<file path="src/rtl/comparador_serial_der_izq.sv">
// Bit-serial unsigned magnitude comparator, scanning LSB first.
// Produces the same flag pair as the combinational left-to-right chain:
// f_out = A>B, g_out = A<B, both low when the operands are equal.
// Because bits arrive in rising significance, any difference seen later
// simply overwrites the accumulated flags.

module comparador_serial_der_izq #(
  parameter int WIDTH = 3
) (
  input  logic             clk,
  input  logic             rst,
  input  logic             start,
  input  logic [WIDTH-1:0] A,
  input  logic [WIDTH-1:0] B,
  output logic             busy,
  output logic             done,
  output logic             f_out,
  output logic             g_out
);

  // One extra counter bit so the count never wraps, even at WIDTH=32.
  localparam int CW = $clog2(WIDTH) + 1;
  localparam logic [CW-1:0] CNT_LAST = CW'(WIDTH - 1);
  localparam logic [CW-1:0] CNT_ONE  = CW'(1);

  typedef enum logic [1:0] {
    IDLE  = 2'd0,
    SHIFT = 2'd1,
    DONE  = 2'd2
  } state_t;

  state_t           state_r;
  logic [WIDTH-1:0] sa_r;
  logic [WIDTH-1:0] sb_r;
  logic [CW-1:0]    cnt_r;
  logic             f_acc_r;
  logic             g_acc_r;
  logic             f_next_s;
  logic             g_next_s;

  // Flag update for one bit position: a differing bit decides the result
  // outright (it is more significant than anything seen so far), an equal
  // bit leaves the previous decision untouched. Returns {f, g}.
  function automatic logic [1:0] acc_update(input logic a, input logic b,
                                             input logic f, input logic g);
    logic [1:0] res;
    if (a != b) begin
      res = {a & ~b, ~a & b};
    end else begin
      res = {f, g};
    end
    return res;
  endfunction

  // Next accumulator value from the bit currently at the bottom of the shifters.
  always_comb begin
    f_next_s = 1'b0;
    g_next_s = 1'b0;
    {f_next_s, g_next_s} = acc_update(sa_r[0], sb_r[0], f_acc_r, g_acc_r);
  end

  // Control FSM with datapath and registered outputs.
  always_ff @(posedge clk or posedge rst) begin
    if (rst) begin
      state_r <= IDLE;
      sa_r    <= '0;
      sb_r    <= '0;
      cnt_r   <= '0;
      f_acc_r <= 1'b0;
      g_acc_r <= 1'b0;
      busy    <= 1'b0;
      done    <= 1'b0;
      f_out   <= 1'b0;
      g_out   <= 1'b0;
    end else begin
      case (state_r)
        IDLE: begin
          done <= 1'b0;
          if (start) begin
            sa_r    <= A;
            sb_r    <= B;
            cnt_r   <= '0;
            f_acc_r <= 1'b0;
            g_acc_r <= 1'b0;
            busy    <= 1'b1;
            state_r <= SHIFT;
          end else begin
            busy    <= 1'b0;
            state_r <= IDLE;
          end
        end
        SHIFT: begin
          f_acc_r <= f_next_s;
          g_acc_r <= g_next_s;
          sa_r    <= sa_r >> 1'b1;
          sb_r    <= sb_r >> 1'b1;
          cnt_r   <= cnt_r + CNT_ONE;
          busy    <= 1'b1;
          // The MSB is processed on this edge; publish the final flags now
          // so they are valid during the done cycle.
          if (cnt_r == CNT_LAST) begin
            f_out   <= f_next_s;
            g_out   <= g_next_s;
            done    <= 1'b1;
            state_r <= DONE;
          end else begin
            done    <= 1'b0;
            state_r <= SHIFT;
          end
        end
        DONE: begin
          // start is deliberately ignored here; a new request needs IDLE.
          done    <= 1'b0;
          busy    <= 1'b0;
          state_r <= IDLE;
        end
        default: begin
          done    <= 1'b0;
          busy    <= 1'b0;
          state_r <= IDLE;
        end
      endcase
    end
  end

endmodule

</file>
<file path="config.mk">
export PLATFORM = ihp-sg13g2
export DESIGN_NAME = comparador_serial_der_izq
export DESIGN_NICKNAME = d
export VERILOG_FILES = /design/src/rtl/comparador_serial_der_izq.sv
export SDC_FILE = /design/constraint.sdc
export NUM_CORES = 1
export LEC_CHECK = 0
export BUFFER_PORTS_ARGS = -buffer_cell sg13g2_buf_2
export CAP_MARGIN = 20
export CORE_AREA = 20 20 83 86
export CTS_CLUSTER_DIAMETER = 50
export CTS_CLUSTER_SIZE = 6
export DETAILED_ROUTE_END_ITERATION = 10
export DIE_AREA = 0 0 103 106
export GPL_ROUTABILITY_DRIVEN = 0
export PLACE_DENSITY = 0.69
export SYNTH_ARGS = -nofsm -noshare
export SYNTH_HDL_FRONTEND = slang
export SYNTH_SLANG_ARGS = --single-unit
</file>
<file path="constraint.sdc">
create_clock -name clk -period 0.86 [get_ports clk]
set_input_delay 0.086 -clock clk [delete_from_list [all_inputs] [get_ports clk]]
set_output_delay 0.086 -clock clk [all_outputs]
set_load 0.005 [all_outputs]
</file>
=== After elaboration in Yosys (flattened, before gate mapping) ===
Cells that the tools add are included.

* Eq/ne operators: 4
* Reduce and logical (&&, ||, !) cells: 4
* Bitwise operators: 4
* Mux-type cells: 17
* $add $sub $neg: 1

{| class="wikitable"
|+ Operators with widths
! kind !! count
|-
| $pmux 3 s2 || 3
|-
| $mux 3 || 3
|-
| $pmux 1 s2 || 3
|-
| $mux 1 || 5
|-
| $mux 2 || 2
|-
| $pmux 2 s2 || 1
|-
| $reduce_and 2->1 || 2
|-
| $add 3x1->3 const B || 1
|-
| $eq 3x2->1 const B || 1
|-
| $and 1x1->1 || 2
|-
| $eq 2x1->1 const B || 1
|-
| $logic_not 2->1 || 1
|-
| $ne 2x2->1 const B || 1
|-
| $not 1->1 || 2
|-
| $reduce_bool 2->1 || 1
|-
| $ne 1x1->1 || 1
|}

* Bits in registers: 17
* Logic and storage cells: 40
* Output and inout port bits: 4

=== Longest topological paths before layout ===
Gate-level depths: netlist of run 1.

* Depth in word-level cells: 4
* Mapped depth: 5

=== Worst setup path after synthesis of run 1 ===
OpenSTA, ideal clock, no wires.

* Path type: flip-flop to flip-flop
* Start point: register state_r[0]
* End point: register g_out
* Data required time: 0.738 ns
* Library setup time: 0.122 ns
* Stages on the path, launching flop included: 5
* Slack: 0.063 ns
* Buffers on the path: 1
* Data arrival time: 0.675 ns
* Path through: dfrbpq_1 buf_16 inv_8 nor4_2 mux2_1

* Word-level cells in the longest chain between the ends: 2

{| class="wikitable"
|+ RTL lines
! what !! RTL line !! RTL
|-
| start, declared || 32 || <nowiki>state_t state_r;</nowiki>
|-
| start signal, assigned || 65 || <nowiki>state_r <= IDLE;</nowiki>
|-
| start signal, assigned || 86 || <nowiki>state_r <= SHIFT;</nowiki>
|-
| start signal, assigned || 89 || <nowiki>state_r <= IDLE;</nowiki>
|-
| $eq 2x1->1 || 76 || <nowiki>case (state_r)</nowiki>
|-
| $reduce_and 2->1 (no line) || - ||
|-
| end signal, assigned || 103 || <nowiki>g_out <= g_next_s;</nowiki>
|-
| end, declared || 18 || <nowiki>output logic g_out</nowiki>
|}

No other way between the ends.
A chain may end at the register's enable or synchronous reset.

=== Worst setup path after layout of run 1 ===
* Start point: register state_r[0]
* End point: register cnt_r[0]

* Word-level cells in the longest chain between the ends: 3

{| class="wikitable"
|+ RTL lines
! what !! RTL line !! RTL
|-
| $eq 2x1->1 / $logic_not 2->1 (equally long branches) || 76 ||
|-
| $reduce_bool 2->1 (no line) / $ne 2x2->1 (equally long branches) || - ||
|-
| $reduce_and 2->1 (no line) || - ||
|-
| end signal, assigned || 97 || <nowiki>cnt_r <= cnt_r + CNT_ONE;</nowiki>
|-
| end, declared || 35 || <nowiki>logic [CW-1:0] cnt_r;</nowiki>
|}

Parallel ways exist; a longest one is shown, timed or not.

==> results of run 1 <==
==> through the flow <==
stage	setup slack (ns)	hold WS [ns]	utilization (%)	cells	TNS, ns
floorplan	0.0633	0.189	-	80	0
global placement	0.0634	0.259	41.0	96	0
detailed placement	0.0371	0.263	41.0	96	0
CTS	0.000939	0.0678	42.2	101	0
global route	-0.00111	0.0549	42.5	102	-0.00111
finish	0.0548	0.0714	42.5	102	0
==> worst max-delay path: stages (launching register included) <==
cell	delay [ns]
dfrbpq_2	0.23
buf_2	0.12
o21ai_1	0.16
buf_1	0.11
mux2_1	0.08
==> path summary, 6_finish.rpt <==
check,start,end
setup / recovery,state_r[0],cnt_r[0]
hold / removal,B[2],sb_r[2]
hold reg to reg,sa_r[1],sa_r[1]
max in group asynchronous,rst,cnt_r[1]
min in group asynchronous,rst,sa_r[0]
setup reg to reg,state_r[0],cnt_r[0]
==> repair_timing <==
action | 4_1_cts | 5_1_grt
resized for setup | 0 | 2
hold buffers | 0 | 0
setup buffers | 0 | 1
setup endpoints to repair | 0 | 6
==> metal layers <==
metal	part of all wire, %	vias up	GRT usage, %
Metal1	-	335	-
Metal2	54	265	8.51
Metal3	46	4	5.76
Metal4	0.38	0	0
Metal5	0	-	0
==> cell usage in the layout (no fill, tap or decap), types with 2 or more instances in the layout <==
cell	instances
a21oi_1	4
a22oi_1	5
buf_1	6
buf_2	19
dfrbpq_1	15
inv_1	7
mux2_1	4
nand2b_1	2
nand3_1	2
nor2_1	2
nor2b_1	8
o21ai_1	18
==> final cells by class <==
cell class                      instances  area [um2]  share of cell area (%)
Timing Repair Buffer                   20         171                    10.6
Clock buffer                            5        45.4                    2.83
Sequential cell                        16         786                    49.0
Multi-Input combinational cell         52         537                    33.5
Inverter                                9        63.5                    3.96
==> logic make-up after synthesis <==
group,count (synthesis)
DFF,16
muxes,4
and+or+nand+nor,20
AOI/OAI and AO/OA,28
buffers and inverters,12
==> power breakdown <==
group | switching [mW] | internal [mW] | total, mW
clock network | 0.169 | 0.115 | 0.284
registers | 0.158 | 1.44 | 1.59
logic | 0.368 | 0.387 | 0.755
total | 0.695 | 1.94 | 2.63
==> flow_metrics.py, run 1 <==
metrics = {
    "synth": {
        "yosysTopAreaCell": "dfrbpq_1",
        "synth_top_cells_by_area": "dfrbpq_1 (54%), o21ai_1 (11%), mux2_1 (5.0%)",
        "synthXorXnorAreaFrac_pct": 0,
        "synth_comb_area_leader": "compound AO/OA/AOI/OAI gates",
        "ys_types": 21,
        "netlist_area_um2": 1460,
        "avgSynthCellArea_um2": 18.2,
        "synthMostInstantiatedCell": "o21ai_1",
        "synth_nets": 89,
        "postSynthCellCount": 80,
        "synth_simple_gate_area_share_pct": 13.4,
        "synth_compound_area_share_pct": 18.4,
        "seq_area_frac_synth_pct": 53.7,
        "ys_ff_latch": 16,
        "synth_commonest_cells": "o21ai_1 (18), dfrbpq_1 (16), inv_1 (8), nor2b_1 (8), a22oi_1 (5)",
        "ys.flop_type": "dfrbpq_1",
        "yosys_warnings": 1,
        "synth.top_cell.area_share_pct": 53.7,
        "muxShareOfSynthArea_pct": 4.98,
    },
    "timing": {
        "period_minus_slack_ns": 0.805,
        "tightestPinTransition_ns": 0.234,
        "drv_fanout": 0,
        "hold_viol": 0,
        "fin_skew_ns": 0.00973,
        "setup_viol": 0,
        "maxSlewHeadroom_pct": 90.7,
        "max_freq_ghz": 1.24,
        "period_share_pct": 93.6,
        "maxSlewViolCount": 0,
    },
    "route": {
        "drtIter0Drc": 46,
        "drt_pass1_iterations": 3,
        "dr_wl_metal3_um": 1080,
        "drtAntennaViolNets": 0,
        "wl_metal4_um": 9,
        "drt-total-wl_um": 2370,
        "dr_total_vias": 604,
        "wl_per_cell_um": 23.2,
        "vias_per_cell": 5.92,
        "drc": 0,
        "wl_metal2_um": 1280,
    },
    "floorplan": {
        "core_area_um2": 3770,
        "rows": 16,
        "n_tap_cell": 0,
        "die-area_um2": 10900,
        "io_pins": 13,
        "start_util_pct": 38.7,
        "die_x_um": 103,
        "die_y_um": 106,
    },
    "critical_path": {
        "worstSetupEndpointType": "flop",
        "arrival_ns": 0.88,
        "required_ns": 0.93,
        "criticalPathCategory": "reg2reg",
        "r2r_slack_ns": 0.05,
        "cp_max_fo": 6,
        "r2r_cells": 4,
        "cp-start-kind": "flop",
    },
    "clock_network": {
        "worstSkewPairLatency_ns": 0.19,
        "cts.sinks": 16,
        "cts_made_buffers": 5,
        "clk_path_buf_depth": 2,
        "cts-root-buf": "buf_2",
        "cts_tree": "built",
        "cts.reportedPaths.clkPinSlew_ns": 0.05,
        "h-tree-depth": 2,
    },
    "min_path": {
        "hold_path_depth": 3,
        "hold_path.class": "in2reg",
    },
    "outcome": {
        "status": "complete, no violations",
    },
    "layout": {
        "diodes": 0,
        "post-route-cell-area_um2": 1600,
        "final_layout_size_suffix_gt1_share_pct": 24.5,
        "nNetsFinal": 113,
        "nFillCells": 246,
        "area_delta_synth_final_pct": 9.83,
        "largest_registers": "cnt_r x3, sa_r x3, sb_r x3",
    },
    "power_and_ir_drop": {
        "cellPowerDensity_nw_per_um2": 1640,
        "power.static_leakage_nw": 141,
        "peakVddDrop_uv": 5040,
        "p_total_mw": 2.63,
    },
    "global_routing": {
        "antenna_found_initial": 0,
        "track_usage_pct": 3.47,
        "grt_pass1_wl_um": 3810,
        "grt_max_degree": 9,
        "grt.overflow.total": 0,
        "grt_pass1_vias": 660,
    },
    "placement": {
        "placed_cell_area_um2": 1550,
        "dp_hpwl_um": 1760,
        "io_buffer_count": 12,
    },
    "job": {
        "cap_violations": 0,
    },
}
(Power assumes the default switching activity.)
==> inputs of run 2 (changes only) <==
==> constraint.sdc (replaced) <==
create_clock -name clk -period 0.8 [get_ports clk]
set_input_delay 0.08 -clock clk [delete_from_list [all_inputs] [get_ports clk]]
set_output_delay 0.08 -clock clk [all_outputs]
set_load 0.005 [all_outputs]
==> run 2 against run 1 <==
Cell area up 2.7%. Global-route usage shrank 0.11 points. Count of clock-buffer cells in the layout stayed put. Critical path type unchanged. Largest cell class unchanged. Largest power group unchanged. Highest routed layer is now Metal5.
==> flow_metrics.py, run 2 (synthesis results as in run 1) <==
metrics = {
    "clock_network": {
        "ctsHoldBuffers": 0,
        "clk_path_buf_depth": 2,
        "h-tree-depth": 2,
        "cts_tree": "built",
        "cts-root-buf": "buf_2",
        "cts.sinks": 16,
        "cts.reportedPaths.clkPinSlew_ns": 0.05,
        "worstSkewPairLatency_ns": 0.18,
        "cts_made_buffers": 5,
    },
    "critical_path": {
        "path_buf_inv": 2,
        "worstSetupEndpointType": "flop",
        "criticalPathCategory": "reg2reg",
        "arrival_ns": 0.85,
        "r2r_slack_ns": 0.005,
        "crit_slowest_cell": "dfrbpq_2",
        "crit_chain": "buf_4 > o21ai_1 > buf_1 > mux2_1",
        "required_ns": 0.86,
        "cp-start-kind": "flop",
        "max_stage_delay_ns": 0.22,
        "crit_family": "flip-flops",
        "cp_max_fo": 7,
        "crit_cells": 4,
        "r2r_cells": 4,
    },
    "timing": {
        "rsz0062_at_grt": "true",
        "period_minus_slack_ns": 0.795,
        "max_freq_ghz": 1.26,
        "setup_viol": 0,
        "fin_skew_ns": 0.00713,
        "tightestPinTransition_ns": 0.219,
        "maxSlewViolCount": 0,
        "maxSlewHeadroom_pct": 91.2,
        "drv_fanout": 0,
        "timing.hold.ws_ns": 0.0724,
        "period_share_pct": 99.3,
        "hold_viol": 0,
    },
    "layout": {
        "largest_registers": "cnt_r x3, sa_r x3, sb_r x3",
        "area_delta_synth_final_pct": 12.8,
        "layout_common_cells": "buf_2 (19), o21ai_1 (18), dfrbpq_1 (14)",
        "postLayoutCoreUtil_pct": 43.6,
        "final_common_cell": "buf_2",
        "final_layout_size_suffix_gt1_share_pct": 24.3,
        "fin_cells": 107,
        "diodes": 0,
        "nNetsFinal": 118,
    },
    "power_and_ir_drop": {
        "combPwrFrac_pct": 30.9,
        "power_frac_seq_pct": 59.1,
        "power_frac_clock_pct": 10.0,
        "p_total_mw": 2.89,
        "power_switching_mw": 0.766,
        "p_int_mw": 2.12,
        "power.static_leakage_nw": 139,
        "switching_share_pct": 26.5,
        "cellPowerDensity_nw_per_um2": 1760,
        "peakVddDrop_uv": 8660,
    },
    "global_routing": {
        "grt_pass1_vias": 626,
        "track_usage_pct": 3.36,
        "antenna_found_initial": 0,
        "grt_pass1_wl_um": 3810,
        "grt.overflow.total": 0,
        "grt_max_degree": 9,
    },
    "floorplan": {
        "io_pins": 13,
        "die_y_um": 106,
        "die_x_um": 103,
        "core_area_um2": 3770,
        "rows": 16,
        "start_util_pct": 38.7,
        "n_tap_cell": 0,
        "die-area_um2": 10900,
    },
    "route": {
        "vias_per_cell": 6.40,
        "drtAntennaViolNets": 0,
        "drt-total-wl_um": 2430,
        "dr_total_vias": 685,
        "drt_pass1_iterations": 4,
        "drtIter0Drc": 45,
        "drc": 0,
        "wl_per_cell_um": 22.7,
    },
    "outcome": {
        "status": "complete, no violations",
    },
    "placement": {
        "dp.cells": 100,
        "io_buffer_count": 12,
        "dp_hpwl_um": 1850,
    },
    "job": {
        "cap_violations": 0,
    },
    "min_path": {
        "hold_path.class": "in2reg",
        "hold_path_depth": 3,
    },
}
==> run 2: changes by cell type in the layout (fill, tap and decap cells not counted) <==
| cell | previous run | this run |
|---|---|---|
| buf_1 | 6 | 10 |
| buf_4 | 0 | 1 |
| dfrbpq_1 | 15 | 14 |
| dfrbpq_2 | 1 | 2 |
| inv_1 | 7 | 8 |
| inv_2 | 1 | 0 |
==> run 2: timing repair <==
action / in CTS / in global routing
pin swaps: 0 / 3
gates resized for setup: 1 / 2
setup endpoints to repair: 8 / 11
hold endpoints to repair: 0 / 0
setup buffers: 0 / 2
==> run 2: power by group through the flow <==
| stage | sequential, mW | combinational [mW] | clock (mW) |
|---|---|---|---|
| 2_1_floorplan | 1.69 | 0.693 | 0 |
| 3_3_place_gp | 1.71 | 0.821 | 0 |
| 3_5_place_dp | 1.72 | 0.843 | 0 |
| 4_1_cts | 1.71 | 0.853 | 0.299 |
| 5_1_grt | 1.74 | 0.988 | 0.324 |
| 6_report | 1.71 | 0.893 | 0.288 |
==> run 2: worst reg2reg max path: stages (launching register included) <==
cell	delay, ns
dfrbpq_2	0.22
buf_4	0.10
o21ai_1	0.12
buf_1	0.11
mux2_1	0.11
==> run 2: path summary, 6_finish.rpt <==
path / startpoint / to
worst max-delay path: state_r[0] / cnt_r[0]
worst min register to register: sa_r[2] / sa_r[2]
max in group asynchronous: rst / sb_r[0]
worst max register to register: state_r[0] / cnt_r[0]
worst min-delay path: A[2] / sa_r[2]
min in group asynchronous: rst / sb_r[1]
==> run 2: per-layer routing <==
| layer | GRT usage [%] | wire length (um) | up-vias |
|---|---|---|---|
| Metal4 | 0 | 66 | 2 |
| Metal3 | 5.04 | 1030 | 20 |
| Metal5 | 0 | 3 | - |
| Metal2 | 9.01 | 1320 | 319 |
| Metal1 | - | - | 344 |
==> run 2: stage by stage <==
step	TNS, ns	setup slack, ns	cell area, um2
3_5_place_dp	-0.0347	-0.0172	1580
4_1_cts	0	0.00632	1620
3_3_place_gp	0	0.00897	1580
5_1_grt	-0.0464	-0.0161	1650
2_1_floorplan	0	0.00333	1460
6_report	0	0.00528	1650
==> run 2: area by class of cell <==
| class | instances | area (um2) |
|---|---|---|
| fill | 235 | 2130 |
| inverter | 9 | 61.7 |
| clock buffer | 5 | 45.4 |
| multi-input combinational | 52 | 537 |
| timing repair buffer | 25 | 214 |
| sequential | 16 | 787 |
==> inputs of run 3 (changes only) <==
--- a/config.mk
+++ b/config.mk
@@ -14,6 +14,8 @@
 export DIE_AREA = 0 0 103 106
 export GPL_ROUTABILITY_DRIVEN = 0
 export PLACE_DENSITY = 0.69
+export REMOVE_ABC_BUFFERS = 1
+export SLEW_MARGIN = 40
 export SYNTH_ARGS = -nofsm -noshare
 export SYNTH_HDL_FRONTEND = slang
 export SYNTH_SLANG_ARGS = --single-unit
==> constraint.sdc (replaced) <==
create_clock -name clk -period 1 [get_ports clk]
set_input_delay 0.1 -clock clk [delete_from_list [all_inputs] [get_ports clk]]
set_output_delay 0.1 -clock clk [all_outputs]
set_load 0.005 [all_outputs]
==> run 3 against run 2 <==
Largest power group unchanged. Die area is the same. Sequential power fell by 19%. Utilization is 1.8 points lower. Non-clock buffer count shrank 8. Sequential cell count did not move. Global-route usage fell by 0.30 points. Highest routed layer is now Metal4. Sequential share of layout area up 2.0 points. Total power fell by 23%. Largest cell class unchanged.
==> flow_metrics.py, run 3 (synthesis results as in run 1) <==
metrics = {
    "outcome": {
        "status": "complete, no violations",
    },
    "timing": {
        "worst_slack_ns": 0.0817,
        "max_freq_ghz": 1.09,
        "hold_viol": 0,
        "maxSlewViolCount": 0,
        "fin_skew_ns": 0.00576,
        "period_share_pct": 91.8,
        "period_minus_slack_ns": 0.918,
        "timing.hold.ws_ns": 0.0928,
        "drv_fanout": 0,
        "fin_tns_setup_ns": 0,
        "rsz0062_at_grt": "false",
        "tightestPinTransition_ns": 0.227,
        "maxSlewHeadroom_pct": 90.9,
        "setup_viol": 0,
    },
    "clock_network": {
        "cts.reportedPaths.clkPinSlew_ns": 0.05,
        "h-tree-depth": 2,
        "cts_tree": "built",
        "worstSkewPairLatency_ns": 0.18,
        "cts-root-buf": "buf_2",
        "cts.sinks": 16,
        "clk_path_buf_depth": 2,
        "ctsHoldBuffers": 0,
        "cts_made_buffers": 5,
    },
    "critical_path": {
        "crit_chain": "buf_1 > nor2b_1 > nand3_1 > o21ai_1",
        "worstSetupEndpointType": "flop",
        "criticalPathCategory": "reg2reg",
        "required_ns": 1.05,
        "cp_max_fo": 6,
        "crit_slowest_cell": "dfrbpq_1",
        "arrival_ns": 0.97,
        "max_stage_delay_ns": 0.27,
        "cp-start-kind": "flop",
    },
    "layout": {
        "postLayoutCoreUtil_pct": 41.8,
        "nFillCells": 235,
        "seq_area_um2": 786,
        "area_delta_synth_final_pct": 8.08,
        "multiInputGateArea_um2": 537,
        "layout_common_cells": "o21ai_1 (18), buf_2 (18), dfrbpq_1 (15)",
        "nNetsFinal": 110,
        "largest_registers": "cnt_r x3, sa_r x3, sb_r x3",
        "final_layout_size_suffix_gt1_share_pct": 23.2,
        "diodes": 0,
    },
    "floorplan": {
        "die_y_um": 106,
        "rows": 16,
        "die-area_um2": 10900,
        "die_x_um": 103,
        "n_tap_cell": 0,
        "core_area_um2": 3770,
        "io_pins": 13,
        "start_util_pct": 38.7,
    },
    "job": {
        "cap_violations": 0,
    },
    "placement": {
        "dp_hpwl_um": 1710,
        "post-place-ws_ns": 0.110,
        "io_buffer_count": 12,
    },
    "global_routing": {
        "track_usage_pct": 3.06,
        "grt_max_degree": 9,
        "antenna_found_initial": 0,
        "grt_pass1_wl_um": 3430,
        "grt_pass1_vias": 605,
        "grt.overflow.total": 0,
    },
    "min_path": {
        "hold_path.class": "in2reg",
    },
    "power_and_ir_drop": {
        "power_switching_mw": 0.571,
        "combPwrFrac_pct": 26.9,
        "p_int_mw": 1.65,
        "peakVddDrop_uv": 8030,
        "cellPowerDensity_nw_per_um2": 1410,
        "power_frac_seq_pct": 62.6,
        "power_frac_clock_pct": 10.5,
        "switching_share_pct": 25.8,
        "power.static_leakage_nw": 145,
    },
    "route": {
        "drtIter0Drc": 26,
        "vias_per_cell": 6.12,
        "drtAntennaViolNets": 0,
        "drc": 0,
        "wl_per_cell_um": 22.8,
        "dr_total_vias": 606,
        "drt-total-wl_um": 2260,
        "drt_pass1_iterations": 4,
    },
}
-- run 3: power groups by stage --
stage               Clock, mW  Combinational (mW)  Sequential [mW]
floorplan                   0               0.411             1.39
global placement            0               0.591             1.39
detailed placement          0               0.597             1.40
CTS                     0.244               0.603             1.39
global route            0.273               0.669             1.41
finish                  0.234               0.596             1.39
-- run 3: what timing repair did --
action	4_1_cts	5_1_grt
setup endpoints to repair	0	1
setup buffers	0	0
endpoints found under the hold margin	0	0
resized for setup	0	1
-- run 3: final timing paths --
path                                 start  endpoint  slack, ns  cells after the start
worst max-delay path            state_r[0]   sa_r[2]       0.08                      4
max in group asynchronous              rst   g_acc_r       0.60                      3
min in group asynchronous              rst   sb_r[1]       0.37                      3
worst min register to register     sa_r[1]   sa_r[1]       0.31                      2
worst min-delay path                  B[2]   sb_r[2]       0.09                      3
worst max register to register  state_r[0]   sa_r[2]       0.08                      4
-- run 3: layout make-up --
class | instances | area share (%)
multi-input combinational | 52 | 34.1
sequential | 16 | 49.8
timing repair buffer | 17 | 9.32
inverter | 9 | 3.91
clock buffer | 5 | 2.88
-- run 3: critical path, delay by kind of cell (launching register included) --
kind | cells | cell delay, ns
AND/OR/NAND/NOR | 2 | 0.30
flip-flops | 1 | 0.27
buffers and inverters | 1 | 0.14
AO/OA/AOI/OAI | 1 | 0.07
-- run 3: layer usage --
metal | GRT usage [%] | vias up | routed length (um)
Metal1 | - | 329 | -
Metal2 | 7.17 | 261 | 1140
Metal3 | 5.33 | 16 | 1050
Metal4 | 0 | 0 | 73
Metal5 | 0 | - | 0
-- run 3: through the flow --
stage	cells	power, mW	area (um2)
floorplan	77	1.80	1380
global placement	94	1.98	1530
detailed placement	94	2.00	1530
CTS	99	2.23	1570
global route	99	2.35	1580
finish	99	2.22	1580
